==> src/rtl/alu_exec_unit.sv <==
// alu_exec_unit: decodes aluop + {inst[30], funct3} into an RV32I ALU command and
// executes it on XLEN-bit operands. Single-cycle ops complete one cycle after
// acceptance; shifts iterate SHIFT_STEP bits per cycle in the SHIFT state.
//
// Ports:
//   clk, rst                  clock (rising edge), asynchronous active-low reset
//   in_valid / in_ready       operand-side handshake (in_ready is combinational)
//   aluop, instruction        2-bit aluop and {inst[30], inst[14:12]}
//   op_a, op_b                operands; shift amount = op_b[$clog2(XLEN)-1:0]
//   out_valid / out_ready     result-side handshake
//   result, zero, alucmd      registered result, result==0 flag, decoded command
//   busy                      unit is in the SHIFT state
//   illegal                   (ALU_ILLEGAL_TRAP_EN builds only) op was an illegal decode
//
// Build option: define ALU_ILLEGAL_TRAP_EN to add the illegal port; illegal ops then
// complete with result=0 and illegal=1. Otherwise illegal decodes execute as ADD.

module alu_exec_unit #(
  parameter int unsigned XLEN       = 32,
  parameter int unsigned SHIFT_STEP = 1
) (
  input  logic            clk,
  input  logic            rst,
  input  logic            in_valid,
  output logic            in_ready,
  input  logic [1:0]      aluop,
  input  logic [3:0]      instruction,
  input  logic [XLEN-1:0] op_a,
  input  logic [XLEN-1:0] op_b,
  output logic            out_valid,
  input  logic            out_ready,
  output logic [XLEN-1:0] result,
  output logic            zero,
  output logic [3:0]      alucmd,
`ifdef ALU_ILLEGAL_TRAP_EN
  output logic            illegal,
`endif
  output logic            busy
);

  localparam int unsigned SHW = $clog2(XLEN);
  localparam int unsigned CW  = SHW + 1;

  localparam logic [3:0] CMD_AND  = 4'b0000;
  localparam logic [3:0] CMD_OR   = 4'b0001;
  localparam logic [3:0] CMD_ADD  = 4'b0010;
  localparam logic [3:0] CMD_XOR  = 4'b0011;
  localparam logic [3:0] CMD_SLL  = 4'b0100;
  localparam logic [3:0] CMD_SRL  = 4'b0101;
  localparam logic [3:0] CMD_SUB  = 4'b0110;
  localparam logic [3:0] CMD_SRA  = 4'b0111;
  localparam logic [3:0] CMD_SLT  = 4'b1000;
  localparam logic [3:0] CMD_SLTU = 4'b1001;

  typedef enum logic [0:0] {IDLE = 1'b0, SHIFT = 1'b1} state_e;

  state_e          state, state_n;
  logic            out_valid_n, zero_n;
  logic [XLEN-1:0] result_n;
  logic [3:0]      alucmd_n;
  logic [XLEN-1:0] sh_val, sh_val_n;
  logic [SHW-1:0]  sh_rem, sh_rem_n;
  logic [3:0]      sh_cmd, sh_cmd_n;
  logic            sh_sign, sh_sign_n;
`ifdef ALU_ILLEGAL_TRAP_EN
  logic            illegal_n;
`endif

  logic [3:0]      base_cmd, dec_cmd;
  logic            dec_ill, is_shift, accept, last_step;
  logic [SHW-1:0]  shamt;
  logic [XLEN-1:0] alu_res, shifted, sra_fill;
  logic [CW-1:0]   step;

  // Command decode; illegal encodings collapse to ADD
  always_comb begin
    base_cmd = CMD_ADD;
    dec_ill  = 1'b0;
    unique case (aluop)
      2'b00: base_cmd = CMD_ADD;
      2'b01: base_cmd = CMD_SUB;
      default: begin
        unique case (instruction[2:0])
          3'b000:  base_cmd = (aluop == 2'b10 && instruction[3]) ? CMD_SUB : CMD_ADD;
          3'b001:  base_cmd = CMD_SLL;
          3'b010:  base_cmd = CMD_SLT;
          3'b011:  base_cmd = CMD_SLTU;
          3'b100:  base_cmd = CMD_XOR;
          3'b101:  base_cmd = instruction[3] ? CMD_SRA : CMD_SRL;
          3'b110:  base_cmd = CMD_OR;
          default: base_cmd = CMD_AND;
        endcase
        if (aluop == 2'b10 && instruction[3] &&
            instruction[2:0] != 3'b000 && instruction[2:0] != 3'b101)
          dec_ill = 1'b1;
        if (aluop == 2'b11 && instruction[2:0] == 3'b001 && instruction[3])
          dec_ill = 1'b1;
      end
    endcase
  end

  assign dec_cmd  = dec_ill ? CMD_ADD : base_cmd;
  assign shamt    = op_b[SHW-1:0];
  assign is_shift = (dec_cmd == CMD_SLL) || (dec_cmd == CMD_SRL) || (dec_cmd == CMD_SRA);
  assign in_ready = (state == IDLE) && (!out_valid || out_ready);
  assign accept   = in_valid && in_ready;
  assign busy     = (state != IDLE);

  // Single-cycle datapath; a shift reaching here has shamt 0 and passes op_a through
  always_comb begin
    alu_res = '0;
    unique case (dec_cmd)
      CMD_AND:  alu_res = op_a & op_b;
      CMD_OR:   alu_res = op_a | op_b;
      CMD_ADD:  alu_res = op_a + op_b;
      CMD_XOR:  alu_res = op_a ^ op_b;
      CMD_SUB:  alu_res = op_a - op_b;
      CMD_SLT:  alu_res = XLEN'($signed(op_a) < $signed(op_b));
      CMD_SLTU: alu_res = XLEN'(op_a < op_b);
      CMD_SLL, CMD_SRL, CMD_SRA: alu_res = op_a;
      default:  alu_res = '0;
    endcase
`ifdef ALU_ILLEGAL_TRAP_EN
    if (dec_ill) alu_res = '0;
`endif
  end

  // Iterative shifter: min(SHIFT_STEP, remaining) bits per cycle
  assign step      = ({1'b0, sh_rem} >= CW'(SHIFT_STEP)) ? CW'(SHIFT_STEP) : {1'b0, sh_rem};
  assign last_step = ({1'b0, sh_rem} <= CW'(SHIFT_STEP));
  assign sra_fill  = {XLEN{sh_sign}} & ~({XLEN{1'b1}} >> step);

  always_comb begin
    shifted = sh_val >> step;
    if (sh_cmd == CMD_SLL)      shifted = sh_val << step;
    else if (sh_cmd == CMD_SRA) shifted = (sh_val >> step) | sra_fill;
  end

  // Next-state and output-register logic
  always_comb begin
    state_n     = state;
    out_valid_n = out_valid;
    result_n    = result;
    zero_n      = zero;
    alucmd_n    = alucmd;
    sh_val_n    = sh_val;
    sh_rem_n    = sh_rem;
    sh_cmd_n    = sh_cmd;
    sh_sign_n   = sh_sign;
`ifdef ALU_ILLEGAL_TRAP_EN
    illegal_n   = illegal;
`endif
    unique case (state)
      IDLE: begin
        if (accept) begin
          if (is_shift && shamt != '0) begin
            // accept implies any pending result is being consumed this cycle
            out_valid_n = 1'b0;
            sh_val_n    = op_a;
            sh_rem_n    = shamt;
            sh_cmd_n    = dec_cmd;
            sh_sign_n   = (dec_cmd == CMD_SRA) && op_a[XLEN-1];
            state_n     = SHIFT;
          end else begin
            out_valid_n = 1'b1;
            result_n    = alu_res;
            zero_n      = (alu_res == '0);
            alucmd_n    = dec_cmd;
`ifdef ALU_ILLEGAL_TRAP_EN
            illegal_n   = dec_ill;
`endif
          end
        end else if (out_ready) begin
          out_valid_n = 1'b0;
        end
      end
      SHIFT: begin
        sh_val_n = shifted;
        sh_rem_n = sh_rem - SHW'(step);
        if (last_step) begin
          state_n     = IDLE;
          out_valid_n = 1'b1;
          result_n    = shifted;
          zero_n      = (shifted == '0);
          alucmd_n    = sh_cmd;
`ifdef ALU_ILLEGAL_TRAP_EN
          illegal_n   = 1'b0;
`endif
        end
      end
      default: state_n = IDLE;
    endcase
  end

  // State and output registers
  always_ff @(posedge clk or negedge rst) begin
    if (!rst) begin
      state     <= IDLE;
      out_valid <= 1'b0;
      result    <= '0;
      zero      <= 1'b0;
      alucmd    <= CMD_AND;
      sh_val    <= '0;
      sh_rem    <= '0;
      sh_cmd    <= CMD_AND;
      sh_sign   <= 1'b0;
`ifdef ALU_ILLEGAL_TRAP_EN
      illegal   <= 1'b0;
`endif
    end else begin
      state     <= state_n;
      out_valid <= out_valid_n;
      result    <= result_n;
      zero      <= zero_n;
      alucmd    <= alucmd_n;
      sh_val    <= sh_val_n;
      sh_rem    <= sh_rem_n;
      sh_cmd    <= sh_cmd_n;
      sh_sign   <= sh_sign_n;
`ifdef ALU_ILLEGAL_TRAP_EN
      illegal   <= illegal_n;
`endif
    end
  end

endmodule

==> config.mk <==
export PLATFORM = ihp-sg13g2
export DESIGN_NAME = alu_exec_unit
export DESIGN_NICKNAME = d
export VERILOG_FILES = /design/src/rtl/alu_exec_unit.sv
export SDC_FILE = /design/constraint.sdc
export NUM_CORES = 1
export LEC_CHECK = 0
export BUFFER_PORTS_ARGS = -buffer_cell sg13g2_buf_2
export CAP_MARGIN = 0
export CELL_PAD_IN_SITES_DETAIL_PLACEMENT = 1
export CELL_PAD_IN_SITES_GLOBAL_PLACEMENT = 2
export CORE_ASPECT_RATIO = 0.6
export CORE_MARGIN = 18
export CORE_UTILIZATION = 37
export CTS_CLUSTER_DIAMETER = 30
export DETAILED_ROUTE_END_ITERATION = 16
export PLACE_DENSITY = 0.8
export SLEW_MARGIN = 20
export SYNTH_ARGS = -nofsm -noshare
export SYNTH_HDL_FRONTEND = slang
export SYNTH_SLANG_ARGS = --single-unit
==> constraint.sdc <==
create_clock -name clk -period 3.3 [get_ports clk]
set_input_delay 0 -clock clk [delete_from_list [all_inputs] [get_ports clk]]
set_output_delay 0 -clock clk [all_outputs]
set_load 0.02 [all_outputs]
==> ihp-sg13g2_excerpts/config.mk <==
# Some lines of ihp-sg13g2/config.mk
# The design's config.mk overrides what is set with ?=.
export DONT_USE_CELLS += \
sg13g2_lgcp_1 \
sg13g2_sighold \
sg13g2_slgcp_1 \
sg13g2_dfrbp_2
export MIN_ROUTING_LAYER    ?= Metal2
export MAX_ROUTING_LAYER    ?= Metal5
==> ihp-sg13g2_excerpts/tech.lef <==
# Some lines of ihp-sg13g2/lef/sg13g2_tech.lef
LAYER Metal1
  TYPE ROUTING ;
  DIRECTION HORIZONTAL ;
  PITCH 0.42 ;
  WIDTH 0.16 ;
END Metal1
LAYER Metal2
  TYPE ROUTING ;
  DIRECTION VERTICAL ;
  PITCH 0.48 ;
  WIDTH 0.20 ;
END Metal2
LAYER Metal3
  TYPE ROUTING ;
  DIRECTION HORIZONTAL ;
  PITCH 0.42 ;
  WIDTH 0.20 ;
END Metal3
LAYER Metal4
  TYPE ROUTING ;
  DIRECTION VERTICAL ;
  PITCH 0.48 ;
  WIDTH 0.20 ;
END Metal4
LAYER Metal5
  TYPE ROUTING ;
  DIRECTION HORIZONTAL ;
  PITCH 0.42 ;
  WIDTH 0.20 ;
END Metal5
# Some lines of ihp-sg13g2/lef/sg13g2_stdcell.lef
SITE CoreSite
  CLASS CORE ;
  SIZE 0.48 BY 3.78 ;
END CoreSite
==> ihp-sg13g2_excerpts/setRC.tcl <==
# Some lines of ihp-sg13g2/setRC.tcl
# kohm/um and pF/um, for estimates until the routed wires are extracted.
set_layer_rc -layer Metal2 -resistance 2.53519E-03 -capacitance 1.69121E-04
set_layer_rc -layer Metal3 -resistance 1.54329E-03 -capacitance 1.82832E-04
set_layer_rc -layer Metal4 -resistance 6.31424E-04 -capacitance 1.66454E-04
set_layer_rc -layer Metal5 -resistance 6.84051E-04 -capacitance 8.57431E-05
set_wire_rc -signal -resistance 2.07259E-03 -capacitance 1.73072E-04
set_wire_rc -clock -resistance 2.48603E-03 -capacitance 1.44812E-04
==> ihp-sg13g2_excerpts/cells.lib <==
/* Parts of the Liberty data used for synthesis and timing (excerpt, values as in the source).
   Cells: for some kinds of gate, the type with the most total area after synthesis of run 1. Some
   cells of the worst setup path after synthesis of run 1 are included. Some of that path's arcs
   have their delay table, in full. Of an arc's conditions, only those that set its delay on the
   path are kept. Further tables are examples, with their first few index points only. Other cells,
   attributes and tables are omitted. */
/* ihp-sg13g2/lib/sg13g2_stdcell_typ_1p20V_25C.lib */
library (sg13g2_stdcell_typ_1p20V_25C) {
  delay_model : table_lookup;
  capacitive_load_unit (1,pf);
  leakage_power_unit : "1pW";
  time_unit : "1ns";
  voltage_unit : "1V";
  input_threshold_pct_fall : 50;
  input_threshold_pct_rise : 50;
  nom_temperature : 25;
  nom_voltage : 1.2;
  output_threshold_pct_fall : 50;
  output_threshold_pct_rise : 50;
  slew_lower_threshold_pct_fall : 20;
  slew_lower_threshold_pct_rise : 20;
  slew_upper_threshold_pct_fall : 80;
  slew_upper_threshold_pct_rise : 80;
  operating_conditions (sg13g2_stdcell_typ_1p20V_25C) {
    process : 1;
    temperature : 25;
    voltage : 1.2;
  }
  lu_table_template (TIMING_DELAY_7x7ds1) {
    variable_1 : input_net_transition;
    variable_2 : total_output_net_capacitance;
  }
  power_lut_template (passive_POWER_7x1ds1) {
    variable_1 : input_transition_time;
  }
  cell (sg13g2_a21oi_1) {
    area : 9.072;
    cell_leakage_power : 114.477;
    pin (Y) {
      direction : "output";
      function : "!((A1*A2)+B1)";
    }
    pin (A1) {
      direction : "input";
      capacitance : 0.00301392;
    }
    pin (A2) {
      direction : "input";
      capacitance : 0.00304949;
    }
    pin (B1) {
      direction : "input";
      capacitance : 0.00287829;
    }
  }
  cell (sg13g2_a221oi_1) {
    area : 14.5152;
    pin (Y) {
      direction : "output";
      function : "!((A1*A2)+(B1*B2)+C1)";
      timing () {
        related_pin : "B1";
        timing_sense : negative_unate;
        timing_type : combinational;
        when : "(A1 * !A2 * B2 * !C1)";
        cell_rise (TIMING_DELAY_7x7ds1) {
          index_1 ("0.0186, 0.0966, 0.174, 0.3294, 0.6408, 1.263, 2.5074");
          index_2 ("0.001, 0.0234, 0.039, 0.0648, 0.108, 0.18, 0.3");
          values ( \
            "0.0954356, 0.296232, 0.433787, 0.660945, 1.04095, 1.67418, 2.72955", \
            "0.122105, 0.32595, 0.464102, 0.691878, 1.0722, 1.70558, 2.76193", \
            "0.141586, 0.351917, 0.490416, 0.718543, 1.0994, 1.73289, 2.78956", \
            "0.169938, 0.40228, 0.54362, 0.772564, 1.15366, 1.78748, 2.84372", \
            "0.207464, 0.48954, 0.64349, 0.881386, 1.26593, 1.90095, 2.95675", \
            "0.254606, 0.618826, 0.801697, 1.06937, 1.4767, 2.12261, 3.17955", \
            "0.323366, 0.80188, 1.03714, 1.36095, 1.83484, 2.5348, 3.6255" \
          );
        }
      }
    }
    pin (A1) {
      direction : "input";
      capacitance : 0.00296655;
    }
    pin (A2) {
      direction : "input";
      capacitance : 0.00300247;
    }
    pin (B1) {
      direction : "input";
      capacitance : 0.00292453;
    }
    pin (B2) {
      direction : "input";
      capacitance : 0.00302059;
    }
    pin (C1) {
      direction : "input";
      capacitance : 0.0028559;
    }
  }
  cell (sg13g2_dfrbpq_1) {
    area : 48.9888;
    cell_leakage_power : 510.516;
    pin (Q) {
      direction : "output";
      function : "IQ";
    }
    pin (CLK) {
      direction : "input";
      capacitance : 0.00276968;
      internal_power () {
        rise_power (passive_POWER_7x1ds1) {
          index_1 ("0.0186, 0.0966");
          values ( \
            "0.0110468, 0.0106605" \
          );
        }
      }
    }
    pin (D) {
      direction : "input";
      capacitance : 0.00141962;
    }
    pin (RESET_B) {
      direction : "input";
      capacitance : 0.00508666;
    }
    ff (IQ,IQN) {
      clear : "RESET_B'";
      clocked_on : "CLK";
      next_state : "D";
    }
  }
  cell (sg13g2_nand2_1) {
    area : 7.2576;
    cell_leakage_power : 81.2456;
    pin (Y) {
      direction : "output";
      function : "!(A*B)";
    }
    pin (A) {
      direction : "input";
      capacitance : 0.00288593;
    }
    pin (B) {
      direction : "input";
      capacitance : 0.00297812;
    }
  }
  cell (sg13g2_o21ai_1) {
    area : 9.072;
    cell_leakage_power : 126.64;
    pin (Y) {
      direction : "output";
      function : "!((A1+A2)*B1)";
      timing () {
        related_pin : "A1";
        timing_sense : negative_unate;
        timing_type : combinational;
        cell_fall (TIMING_DELAY_7x7ds1) {
          index_1 ("0.0186, 0.0966, 0.174, 0.3294, 0.6408, 1.263, 2.5074");
          index_2 ("0.001, 0.0234, 0.039, 0.0648, 0.108, 0.18, 0.3");
          values ( \
            "0.0463427, 0.141384, 0.206096, 0.312835, 0.491527, 0.788969, 1.28459", \
            "0.0732122, 0.176555, 0.241735, 0.348663, 0.527427, 0.824863, 1.32033", \
            "0.089886, 0.206298, 0.274053, 0.382101, 0.560917, 0.858647, 1.35448", \
            "0.11147, 0.254549, 0.329951, 0.444608, 0.626838, 0.925009, 1.42063", \
            "0.137592, 0.328458, 0.419869, 0.550991, 0.749079, 1.05726, 1.55546", \
            "0.166737, 0.433131, 0.552685, 0.716619, 0.949946, 1.29328, 1.81636", \
            "0.199399, 0.565233, 0.732938, 0.954609, 1.25187, 1.66783, 2.264" \
          );
        }
      }
    }
    pin (A1) {
      direction : "input";
      capacitance : 0.00337155;
    }
    pin (A2) {
      direction : "input";
      capacitance : 0.0033406;
    }
    pin (B1) {
      direction : "input";
      capacitance : 0.00320963;
    }
  }
}
---- Use of the excerpt's cells after synthesis of run 1 ----
cells by type
  library cell      count  area (um^2)
  dfrbpq_1          81     3968.1
  o21ai_1           167    1515.0
  nand2_1           188    1364.4
  a21oi_1           142    1288.2
  a221oi_1          53     769.3
  other types (33)  923    9174.1
  all cells         1554   18079.2

---- Cell delays on the worst setup path before layout of run 1 ----
OpenSTA, ideal clock, no wires.
start of the path
  path kind ............................... in2reg
  arrival at the input port ............... 0.0000 ns
arc by arc
  library cell  arc       edges         slew at the input (ns)  fanout  load (pF)  arc delay (ns)  output arrival (ns)
  buf_2         A to X    fall to fall  0.0000                  6       0.0162     0.0728          0.0728
  nor2b_1       B_N to Y  fall to fall  0.0373                  2       0.0060     0.0792          0.1519
  nor3_1        A to Y    fall to rise  0.0332                  1       0.0030     0.0998          0.2517
  a221oi_1      A2 to Y   rise to fall  0.0798                  1       0.0022     0.0869          0.3386
  buf_1         A to X    fall to fall  0.0666                  5       0.0166     0.1118          0.4504
  a221oi_1      B2 to Y   fall to rise  0.0606                  4       0.0111     0.2133          0.6638
  or4_1         C to X    rise to rise  0.2071                  1       0.0087     0.1610          0.8247
  buf_8         A to X    rise to rise  0.0513                  8       0.0234     0.0805          0.9053
  nand3_1       A to Y    rise to fall  0.0266                  1       0.0036     0.0622          0.9674
  buf_4         A to X    fall to fall  0.0853                  5       0.0144     0.1038          1.0713
  a221oi_1      A2 to Y   fall to rise  0.0283                  4       0.0120     0.2204          1.2916
  o21ai_1       A2 to Y   rise to fall  0.2185                  1       0.0030     0.0910          1.3827
  a221oi_1      A2 to Y   fall to rise  0.0532                  2       0.0065     0.1810          1.5637
  o21ai_1       A1 to Y   rise to fall  0.1502                  1       0.0029     0.0945          1.6581
  a221oi_1      B1 to Y   fall to rise  0.0523                  2       0.0055     0.1478          1.8059
  and4_1        C to X    rise to rise  0.1382                  1       0.0031     0.1836          1.9896
  nand4_1       C to Y    rise to fall  0.0405                  1       0.0054     0.1216          2.1111
  nor3_2        C to Y    fall to rise  0.1148                  1       0.0028     0.0816          2.1928
  a21o_1        A2 to X   rise to rise  0.0701                  1       0.0014     0.1079          2.3007
end of the path
  arrival ................................. 2.3007 ns
  data required time ...................... 3.1834 ns
  setup slack ............................. 0.8826 ns

==> out/qor.yml, run 1 <==
status: "finished, violations left"
violations: "fanout limit"
io_buffer_count: 113
path_cells: "buf_2 > buf_1 > nand2b_1 > nand2_1 > a221oi_1 > a221oi_1 > or4_1 > nand4_1 > a221oi_1 > o21ai_1 > a221oi_1 > o21ai_1 > a221oi_1 > and4_1 > nand4_1 > nor3_2 > a21o_1"
clkPwrFrac: 0.201
setup_viol: 0
die_h_um: 207
rsz0062_at_grt: "no"
overflow: 0
wl_mm: 58.1
synth.distinct_cells: 38
antenna_found_initial: 0
synth_flop_cell: "dfrbpq_1"
place_congestion: 0.509
clk_pin_slew_ps: 20
tightest_slew_ps: 411
combPwrFrac: 0.407
cp_common_cell: "a221oi_1"
drt.antenna.violating_nets: 0
num_antenna_cells: 0
seq_area_um2: 3970
fin_crit_sh: 0.931
grtUsageTotal: 0.113
max_freq_mhz: 326
syn_avg_cell_area_um2: 11.6
maxCapViolations: 0
worst-path-max-fanout: 8
drtIter0Drc: 646
critPathRequiredTime_ps: 3400
p_switching_w: 0.00201
area_growth_pct: 8.82
die-area_um2: 66600
cts_max_level: 4
path_buf_inv: 2
cts_buffers: 17
firstDrtPassIters: 4
netlist_area_um2: 18100
crit_type: "in -> reg"
fin_cells: 1713
cpMaxStageDelayCell: "a221oi_1"
core_area_um2: 48500
hold_viol: 0
final_common_cell: "nand2_1"
leakagePower_nw: 1710
seq_area_frac_synth: 0.219
grt_pass1_vias: 12400
synth_area_leaders: "dfrbpq_1 22%, o21ai_1 8.4%, nand2_1 7.5%"
ir_worst_vdd_uv: 6230
relSlewSlack: 0.836
finalMaxSlewViolations: 0
yosysTopAreaCell: "dfrbpq_1"
critPathCaptureType: "flop"
ys_warn_count: 1
mostFrequentLayoutCells: "188 x nand2_1, 169 x buf_1, 167 x o21ai_1, 142 x a21oi_1, 126 x nor2_1"
nNetsFinal: 1774
fin_tns_setup_ps: 0
die_w_um: 321
drc_errors: 0
post_drt_wl_per_cell_um: 33.9
p_int_w: 0.00351
seqPwrFrac: 0.392
fin_util: 0.406
netlist.area_leader.share: 0.219
dp_hpwl_mm: 48.1
rows: 45
placed_cells: 1680
cp_top_family: "compound AO/OA/AOI/OAI gates"
synth_nets: 1628
drv_fanout: 1
critPathLaunchType: "input port"
cts_tree: "done"
routed_via_density: 6.92
floorplan.initialDensity: 0.373
io_pins: 114
clock_path_buffers: 2
clk_latency_ps: 220
cts.sinks: 81
powerDensity_nw_per_um2: 280
fillCellCount: 3758
n_tap_cell: 0
grt_max_degree: 17
cts-root-buf: "buf_16"
fin_skew_ps: 4.98
vias: 11900
holdWs_ps: 30.5
p_sw_frac: 0.364
cts_resized: 0
synth-seq-cells: 81
drive_gt1_frac: 0.0852
grt_first_pass_wirelength_mm: 88.5
holdCritPathClass: "in -> async"
period_needed_ps: 3070
arrival_ps: 3170
max_stage_delay_ps: 380
synth_cells: 1554
multi_input_area_um2: 12200
==> state kept, by name, indices dropped and copies added (netlist names) <==
register	count
alucmd	4
busy	1
out_valid	1
result	32
sh_cmd	4
sh_rem	5
sh_sign	1
sh_val	32
zero	1
==> power by group through the flow <==
stage | logic, W | clock network, W | registers (W)
detailed placement | 0.00221 | 0 | 0.00218
finish | 0.00224 | 0.00111 | 0.00217
CTS | 0.00223 | 0.00112 | 0.00217
global placement | 0.00217 | 0 | 0.00217
floorplan | 0.00137 | 0 | 0.00221
global route | 0.00247 | 0.00116 | 0.00221
==> repair_timing <==
| action | in CTS | in global routing |
|---|---|---|
| setup buffers | 0 | 0 |
| hold buffers | 1 | 0 |
| hold endpoints to repair | 1 | 0 |
==> cells by family (layout without fill, tap and decap cells) <==
family / after synthesis / count (layout) / share of synthesized area
AND/OR/NAND/NOR: 690 / 690 / 0.337
AO/OA/AOI/OAI: 479 / 479 / 0.271
buffers and inverters: 231 / 390 / 0.108
flip-flops: 81 / 81 / 0.219
XOR/XNOR: 46 / 46 / 0.0369
multiplexers: 27 / 27 / 0.0273
==> stage by stage <==
stage,instance area (µm²),power [W],worst slack [ps]
floorplan,18100,0.00358,883
global placement,18800,0.00433,126
detailed placement,18800,0.00439,89.0
CTS,19700,0.00552,322
global route,19700,0.00584,71.4
finish,19700,0.00552,228
==> final cells by class <==
type                       count  share of cell area
multi-input combinational   1242               0.618
sequential                    81               0.202
timing repair buffer         286               0.117
clock buffer                  17              0.0392
inverter                      72              0.0199
clock inverter                15             0.00415
==> cells in the mapped netlist, types with 46 or more instances <==
master / count
nor2_1: 126
nand2_1: 188
nand2b_1: 48
buf_1: 128
o21ai_1: 167
a21oi_1: 142
and2_1: 62
a221oi_1: 53
inv_1: 72
dfrbpq_1: 81
nor3_1: 46
a22oi_1: 83
==> metal layers <==
| metal | part of all wire | GRT usage | wire length, µm |
|---|---|---|---|
| Metal2 | 0.46 | 0.243 | 26500 |
| Metal3 | 0.52 | 0.212 | 30100 |
| Metal4 | 0.025 | 0.00183 | 1440 |
| Metal5 | 0.0014 | 0.000309 | 84 |
==> final timing paths <==
path	from	end	slack, ps	cells after the start
min in group clk	op_b[4]	sh_rem[4]$_DFFE_PN0P_	50	3
min	rst	sh_rem[4]$_DFFE_PN0P_	30	1
min reg2reg	sh_cmd[3]$_DFFE_PN0P_	sh_cmd[3]$_DFFE_PN0P_	280	1
max in group asynchronous	rst	sh_val[17]$_DFFE_PN0P_	2390	4
max reg2reg	sh_rem[3]$_DFFE_PN0P_	zero$_DFFE_PN0P_	1040	12
max	op_b[2]	zero$_DFFE_PN0P_	230	17
Power figures use the tool's default switching activity.
==> run 2: changes to the inputs <==
--- a/config.mk
+++ b/config.mk
@@ -15,6 +15,7 @@
 export CTS_CLUSTER_DIAMETER = 30
 export DETAILED_ROUTE_END_ITERATION = 16
 export PLACE_DENSITY = 0.8
+export RECOVER_POWER = 50
 export SLEW_MARGIN = 20
 export SYNTH_ARGS = -nofsm -noshare
 export SYNTH_HDL_FRONTEND = slang
==> run 2 against run 1 <==
Against the previous run:
- sequential power about the same
- sequential cell count unchanged
- the run still ends with fanout limit unresolved
- wire length about the same
- total power decreased by 0.77%
- clock skew about the same
- die area unchanged
==> out/qor.yml, run 2 (synthesis results as in run 1) <==
status: "finished, violations left"
violations: "fanout limit"
cpMaxStageDelayCell: "nor3_1"
rsz0062_at_grt: "no"
max_freq_mhz: 323
critPathLaunchType: "input port"
leakagePower_nw: 1710
largest_registers: "result: 32 flops, sh_val: 32 flops, sh_rem: 5 flops"
drv_fanout: 1
fin_skew_ps: 4.53
io_buffer_count: 113
core_area_um2: 48500
arrival_ps: 3200
critPathRequiredTime_ps: 3400
area_growth_pct: 8.42
io_pins: 114
combPwrFrac: 0.402
rows: 45
path_cells: "buf_2 > buf_1 > nand2b_1 > nand2_1 > a221oi_1 > a221oi_1 > nor3_1 > nor2_1 > xnor2_1 > a221oi_1 > nand4_1 > nor4_1 > nand2_1 > nor4_1 > nand4_1 > nor3_2 > a21o_1"
wl_mm: 58.1
overflow: 0
cts.sinks: 81
floorplan.initialDensity: 0.373
p_sw_frac: 0.367
grt_max_degree: 17
mostFrequentLayoutCells: "209 x buf_1, 188 x nand2_1, 167 x o21ai_1, 142 x a21oi_1, 126 x nor2_1"
grt_pass1_vias: 12400
final_common_cell: "buf_1"
period_needed_ps: 3100
hold_viol: 0
antenna_found_initial: 0
drc_errors: 0
n_tap_cell: 0
cts_resized: 0
maxCapViolations: 0
seqPwrFrac: 0.395
worst-path-max-fanout: 8
cts_tree: "done"
place_congestion: 0.509
critPathCaptureType: "flop"
post_drt_wl_per_cell_um: 33.9
finalMaxSlewViolations: 0
routed_via_density: 6.90
firstDrtPassIters: 5
die_w_um: 321
cp_common_cell: "a221oi_1"
fin_crit_sh: 0.938
max_stage_delay_ps: 390
drt.antenna.violating_nets: 0
die_h_um: 207
p_int_w: 0.00346
setup_viol: 0
cts-root-buf: "buf_16"
clock_path_buffers: 2
dp_hpwl_mm: 48.1
drtIter0Drc: 639
fin_tns_setup_ps: 0
clkPwrFrac: 0.203
clk_pin_slew_ps: 20
cts_max_level: 4
nNetsFinal: 1774
vias: 11800
ir_worst_vdd_uv: 6220
cts_buffers: 17
tightest_slew_ps: 409
die-area_um2: 66600
holdCritPathClass: "in -> reg"
num_antenna_cells: 0
grt_first_pass_wirelength_mm: 88.5
relSlewSlack: 0.837
clk_latency_ps: 220
powerDensity_nw_per_um2: 279
crit_type: "in -> reg"
grtUsageTotal: 0.113
drive_gt1_frac: 0.0619
p_total_w: 0.00548
p_switching_w: 0.00201
run 2: layout make-up:
type	instances	area (µm²)
fill	3779	28900
multi-input combinational	1242	12200
timing repair buffer	286	2220
clock inverter	15	81.6
clock buffer	17	771
inverter	72	392
sequential	81	3970
run 2: worst paths after layout:
| check | endpoint | from | slack [ps] | depth (start not counted) |
|---|---|---|---|---|
| worst min-delay path | sh_rem[4]$_DFFE_PN0P_ | op_b[4] | 50 | 3 |
| worst max register to register | zero$_DFFE_PN0P_ | sh_rem[3]$_DFFE_PN0P_ | 1030 | 12 |
| worst max-delay path | zero$_DFFE_PN0P_ | op_b[2] | 200 | 17 |
| min in group asynchronous | sh_rem[4]$_DFFE_PN0P_ | rst | 120 | 1 |
| max in group asynchronous | sh_val[17]$_DFFE_PN0P_ | rst | 2280 | 4 |
| worst min register to register | sh_cmd[3]$_DFFE_PN0P_ | sh_cmd[3]$_DFFE_PN0P_ | 280 | 1 |
run 2: power groups by stage:
stage	Clock [W]	Sequential, W	Combinational (W)
5_1_grt	0.00116	0.00221	0.00243
2_1_floorplan	0	0.00221	0.00137
3_5_place_dp	0	0.00218	0.00221
6_report	0.00111	0.00216	0.00220
4_1_cts	0.00112	0.00217	0.00223
3_3_place_gp	0	0.00217	0.00217
run 2: per-stage QoR:
step | util | setup WS, ps | hold WS (ps) | cells | instance area, µm²
after floorplan | - | 883 | 97.0 | 1554 | 18100
after global placement | 0.388 | 126 | 182 | 1680 | 18800
after detailed placement | 0.388 | 89.0 | 191 | 1680 | 18800
after CTS | 0.406 | 322 | 10.6 | 1713 | 19700
after global routing | 0.404 | 71.4 | 33.0 | 1713 | 19600
final | 0.404 | 203 | 54.2 | 1713 | 19600
run 2: routing by layer:
metal	vias to the layer above	routed length [µm]	share of wire	GRT usage
Metal5	-	65	0.0011	0.000309
Metal4	9	1300	0.022	0.00183
Metal3	232	30100	0.52	0.212
Metal2	5753	26600	0.46	0.243
Metal1	5828	-	-	-
run 2: what timing repair did:
action                    in CTS  in global routing
setup buffers                  0                  0
hold buffers                   1                  0
hold endpoints to repair       1                  0
run 2: critical path: cells and delay by family:
| kind | cells | cell delay [ps] |
|---|---|---|
| AND/OR/NAND/NOR | 10 | 1960 |
| AO/OA/AOI/OAI | 4 | 870 |
| buffers and inverters | 2 | 240 |
| XOR/XNOR | 1 | 120 |
==> run 3: changes to the inputs <==
--- a/config.mk
+++ b/config.mk
@@ -14,7 +14,7 @@
 export CORE_UTILIZATION = 37
 export CTS_CLUSTER_DIAMETER = 30
 export DETAILED_ROUTE_END_ITERATION = 16
-export PLACE_DENSITY = 0.8
+export PLACE_DENSITY_LB_ADDON = 0.3
 export RECOVER_POWER = 50
 export SLEW_MARGIN = 20
 export SYNTH_ARGS = -nofsm -noshare
==> run 3 against run 2 <==
Against the previous run:
- largest cell class unchanged
- non-clock buffer count rose by 7
- cell area grew 0.32%
- clock skew hardly changed
- utilization increased by 0.13 points
- the flow still finishes with violations (fanout limit)
- combinational power barely moved
- sequential power is essentially flat
- die area is the same
- first-iteration DRC count up 14%
- sequential cell count unchanged
==> out/qor.yml, run 3 (synthesis results as in run 1) <==
worst-path-max-fanout: 7
firstDrtPassIters: 5
grt_max_degree: 17
hold_path_end: "sh_sign$_DFFE_PN0P_"
rsz0062_at_grt: "no"
tightest_slew_ps: 484
setup_viol: 0
status: "finished, violations left"
hp-start: "instruction[3]"
die_w_um: 321
fillCellCount: 3778
io_pins: 114
critPathCaptureType: "flop"
dp_hpwl_mm: 48.2
p_switching_w: 0.00202
cpMaxStageDelayCell: "a221oi_1"
cts_buffers: 17
fin_crit_sh: 0.906
r2r_cells: 12
area_growth_pct: 8.77
p_int_w: 0.00347
powerDensity_nw_per_um2: 279
rr_startpoint: "sh_rem[1]$_DFFE_PN0P_"
p_sw_frac: 0.368
violations: "fanout limit"
vias: 11600
critPathRequiredTime_ps: 3400
dp_slack_ps: 167
floorplan.initialDensity: 0.373
cts_tree: "done"
finalMaxSlewViolations: 0
place_congestion: 0.527
overflow: 0
drt.antenna.violating_nets: 0
cts-root-buf: "buf_16"
arrival_ps: 3090
grt_pass1_vias: 12100
fin_ws_ps: 309
cts_max_level: 4
core_area_um2: 48500
drtIter0Drc: 729
hold_viol: 0
nNetsFinal: 1781
fin_tns_setup_ps: 0
combPwrFrac: 0.402
fin_skew_ps: 4.58
mostFrequentLayoutCells: "216 x buf_1, 188 x nand2_1, 167 x o21ai_1, 142 x a21oi_1, 126 x nor2_1"
cp_common_cell: "a221oi_1"
maxCapViolations: 0
final_common_cell: "buf_1"
die_h_um: 207
r2r_slack_ps: 970
holdWs_ps: 55.3
cts_resized: 0
seq_area_um2: 3970
regToRegEndpoint: "zero$_DFFE_PN0P_"
multi_input_area_um2: 12200
largest_registers: "result: 32 flops, sh_val: 32 flops, sh_rem: 5 flops"
relSlewSlack: 0.807
grt_first_pass_wirelength_mm: 87.6
n_tap_cell: 0
whs_path_depth: 3
drive_gt1_frac: 0.0610
post_drt_wl_per_cell_um: 33.6
critPathLaunchType: "input port"
drv_fanout: 1
seqPwrFrac: 0.394
routed_via_density: 6.76
num_antenna_cells: 0
path_buf_inv: 2
grtUsageTotal: 0.113
leakagePower_nw: 1710
clkPwrFrac: 0.203
cp_top_family: "simple AND/OR/NAND/NOR gates"
max_stage_delay_ps: 350
holdCritPathClass: "in -> reg"
cts.sinks: 81
ir_worst_vdd_uv: 8020
antenna_found_initial: 0
crit_type: "in -> reg"
period_needed_ps: 2990
max_freq_mhz: 334
wl_mm: 57.7
clk_pin_slew_ps: 30
rows: 45
clk_latency_ps: 220
die-area_um2: 66600
clock_path_buffers: 2
io_buffer_count: 113
drc_errors: 0
path_cells: "buf_2 > buf_1 > o21ai_1 > a221oi_1 > or3_1 > a221oi_1 > a21o_1 > nand4_1 > a221oi_1 > xnor2_1 > o21ai_1 > nor4_1 > nand2_1 > nor4_1 > nand4_1 > nor3_2 > a21o_1"
[run 3: tightest hold or removal path, stage by stage]
cell and delay, ps:
buf_2 100, nand4_1 80, o21ai_1 60
[run 3: layout make-up]
class,count,area share
multi-input combinational,1242,0.619
timing repair buffer,293,0.116
clock buffer,17,0.0392
clock inverter,15,0.00415
inverter,72,0.0199
sequential,81,0.202
[run 3: metrics by stage]
stage,utilization,cell area [µm²],cells,total power [W]
global placement,0.389,18900,1686,0.00436
floorplan,-,18100,1554,0.00358
finish,0.406,19700,1720,0.00549
detailed placement,0.389,18900,1686,0.00441
global route,0.406,19700,1720,0.00581
CTS,0.407,19700,1720,0.00554
[run 3: how the worst max path moves through the flow]
stage | from | to | depth (start not counted)
finish | op_b[2] | zero$_DFFE_PN0P_ | 17
global route | op_b[1] | zero$_DFFE_PN0P_ | 17
CTS | op_b[2] | zero$_DFFE_PN0P_ | 17
detailed placement | op_b[2] | zero$_DFFE_PN0P_ | 17
global placement | op_a[0] | zero$_DFFE_PN0P_ | 16
floorplan | op_b[3] | zero$_DFFE_PN0P_ | 19
[run 3: layer usage]
metal / vias up / routed length (µm) / global-route usage
Metal5: - / 20 / 0
Metal4: 4 / 1360 / 0.00177
Metal3: 217 / 29600 / 0.205
Metal2: 5563 / 26700 / 0.248
Metal1: 5850 / - / -
[run 3: timing repair]
action | 4_1_cts | 5_1_grt
setup buffers | 0 | 0
hold buffers | 2 | 0
hold endpoints to repair | 2 | 0
[run 3: power by group through the flow]
stage	Combinational, W	Sequential (W)	Clock [W]
6_report	0.00221	0.00216	0.00112
5_1_grt	0.00244	0.00220	0.00116
4_1_cts	0.00224	0.00217	0.00113
3_5_place_dp	0.00223	0.00218	0
3_3_place_gp	0.00218	0.00217	0
2_1_floorplan	0.00137	0.00221	0
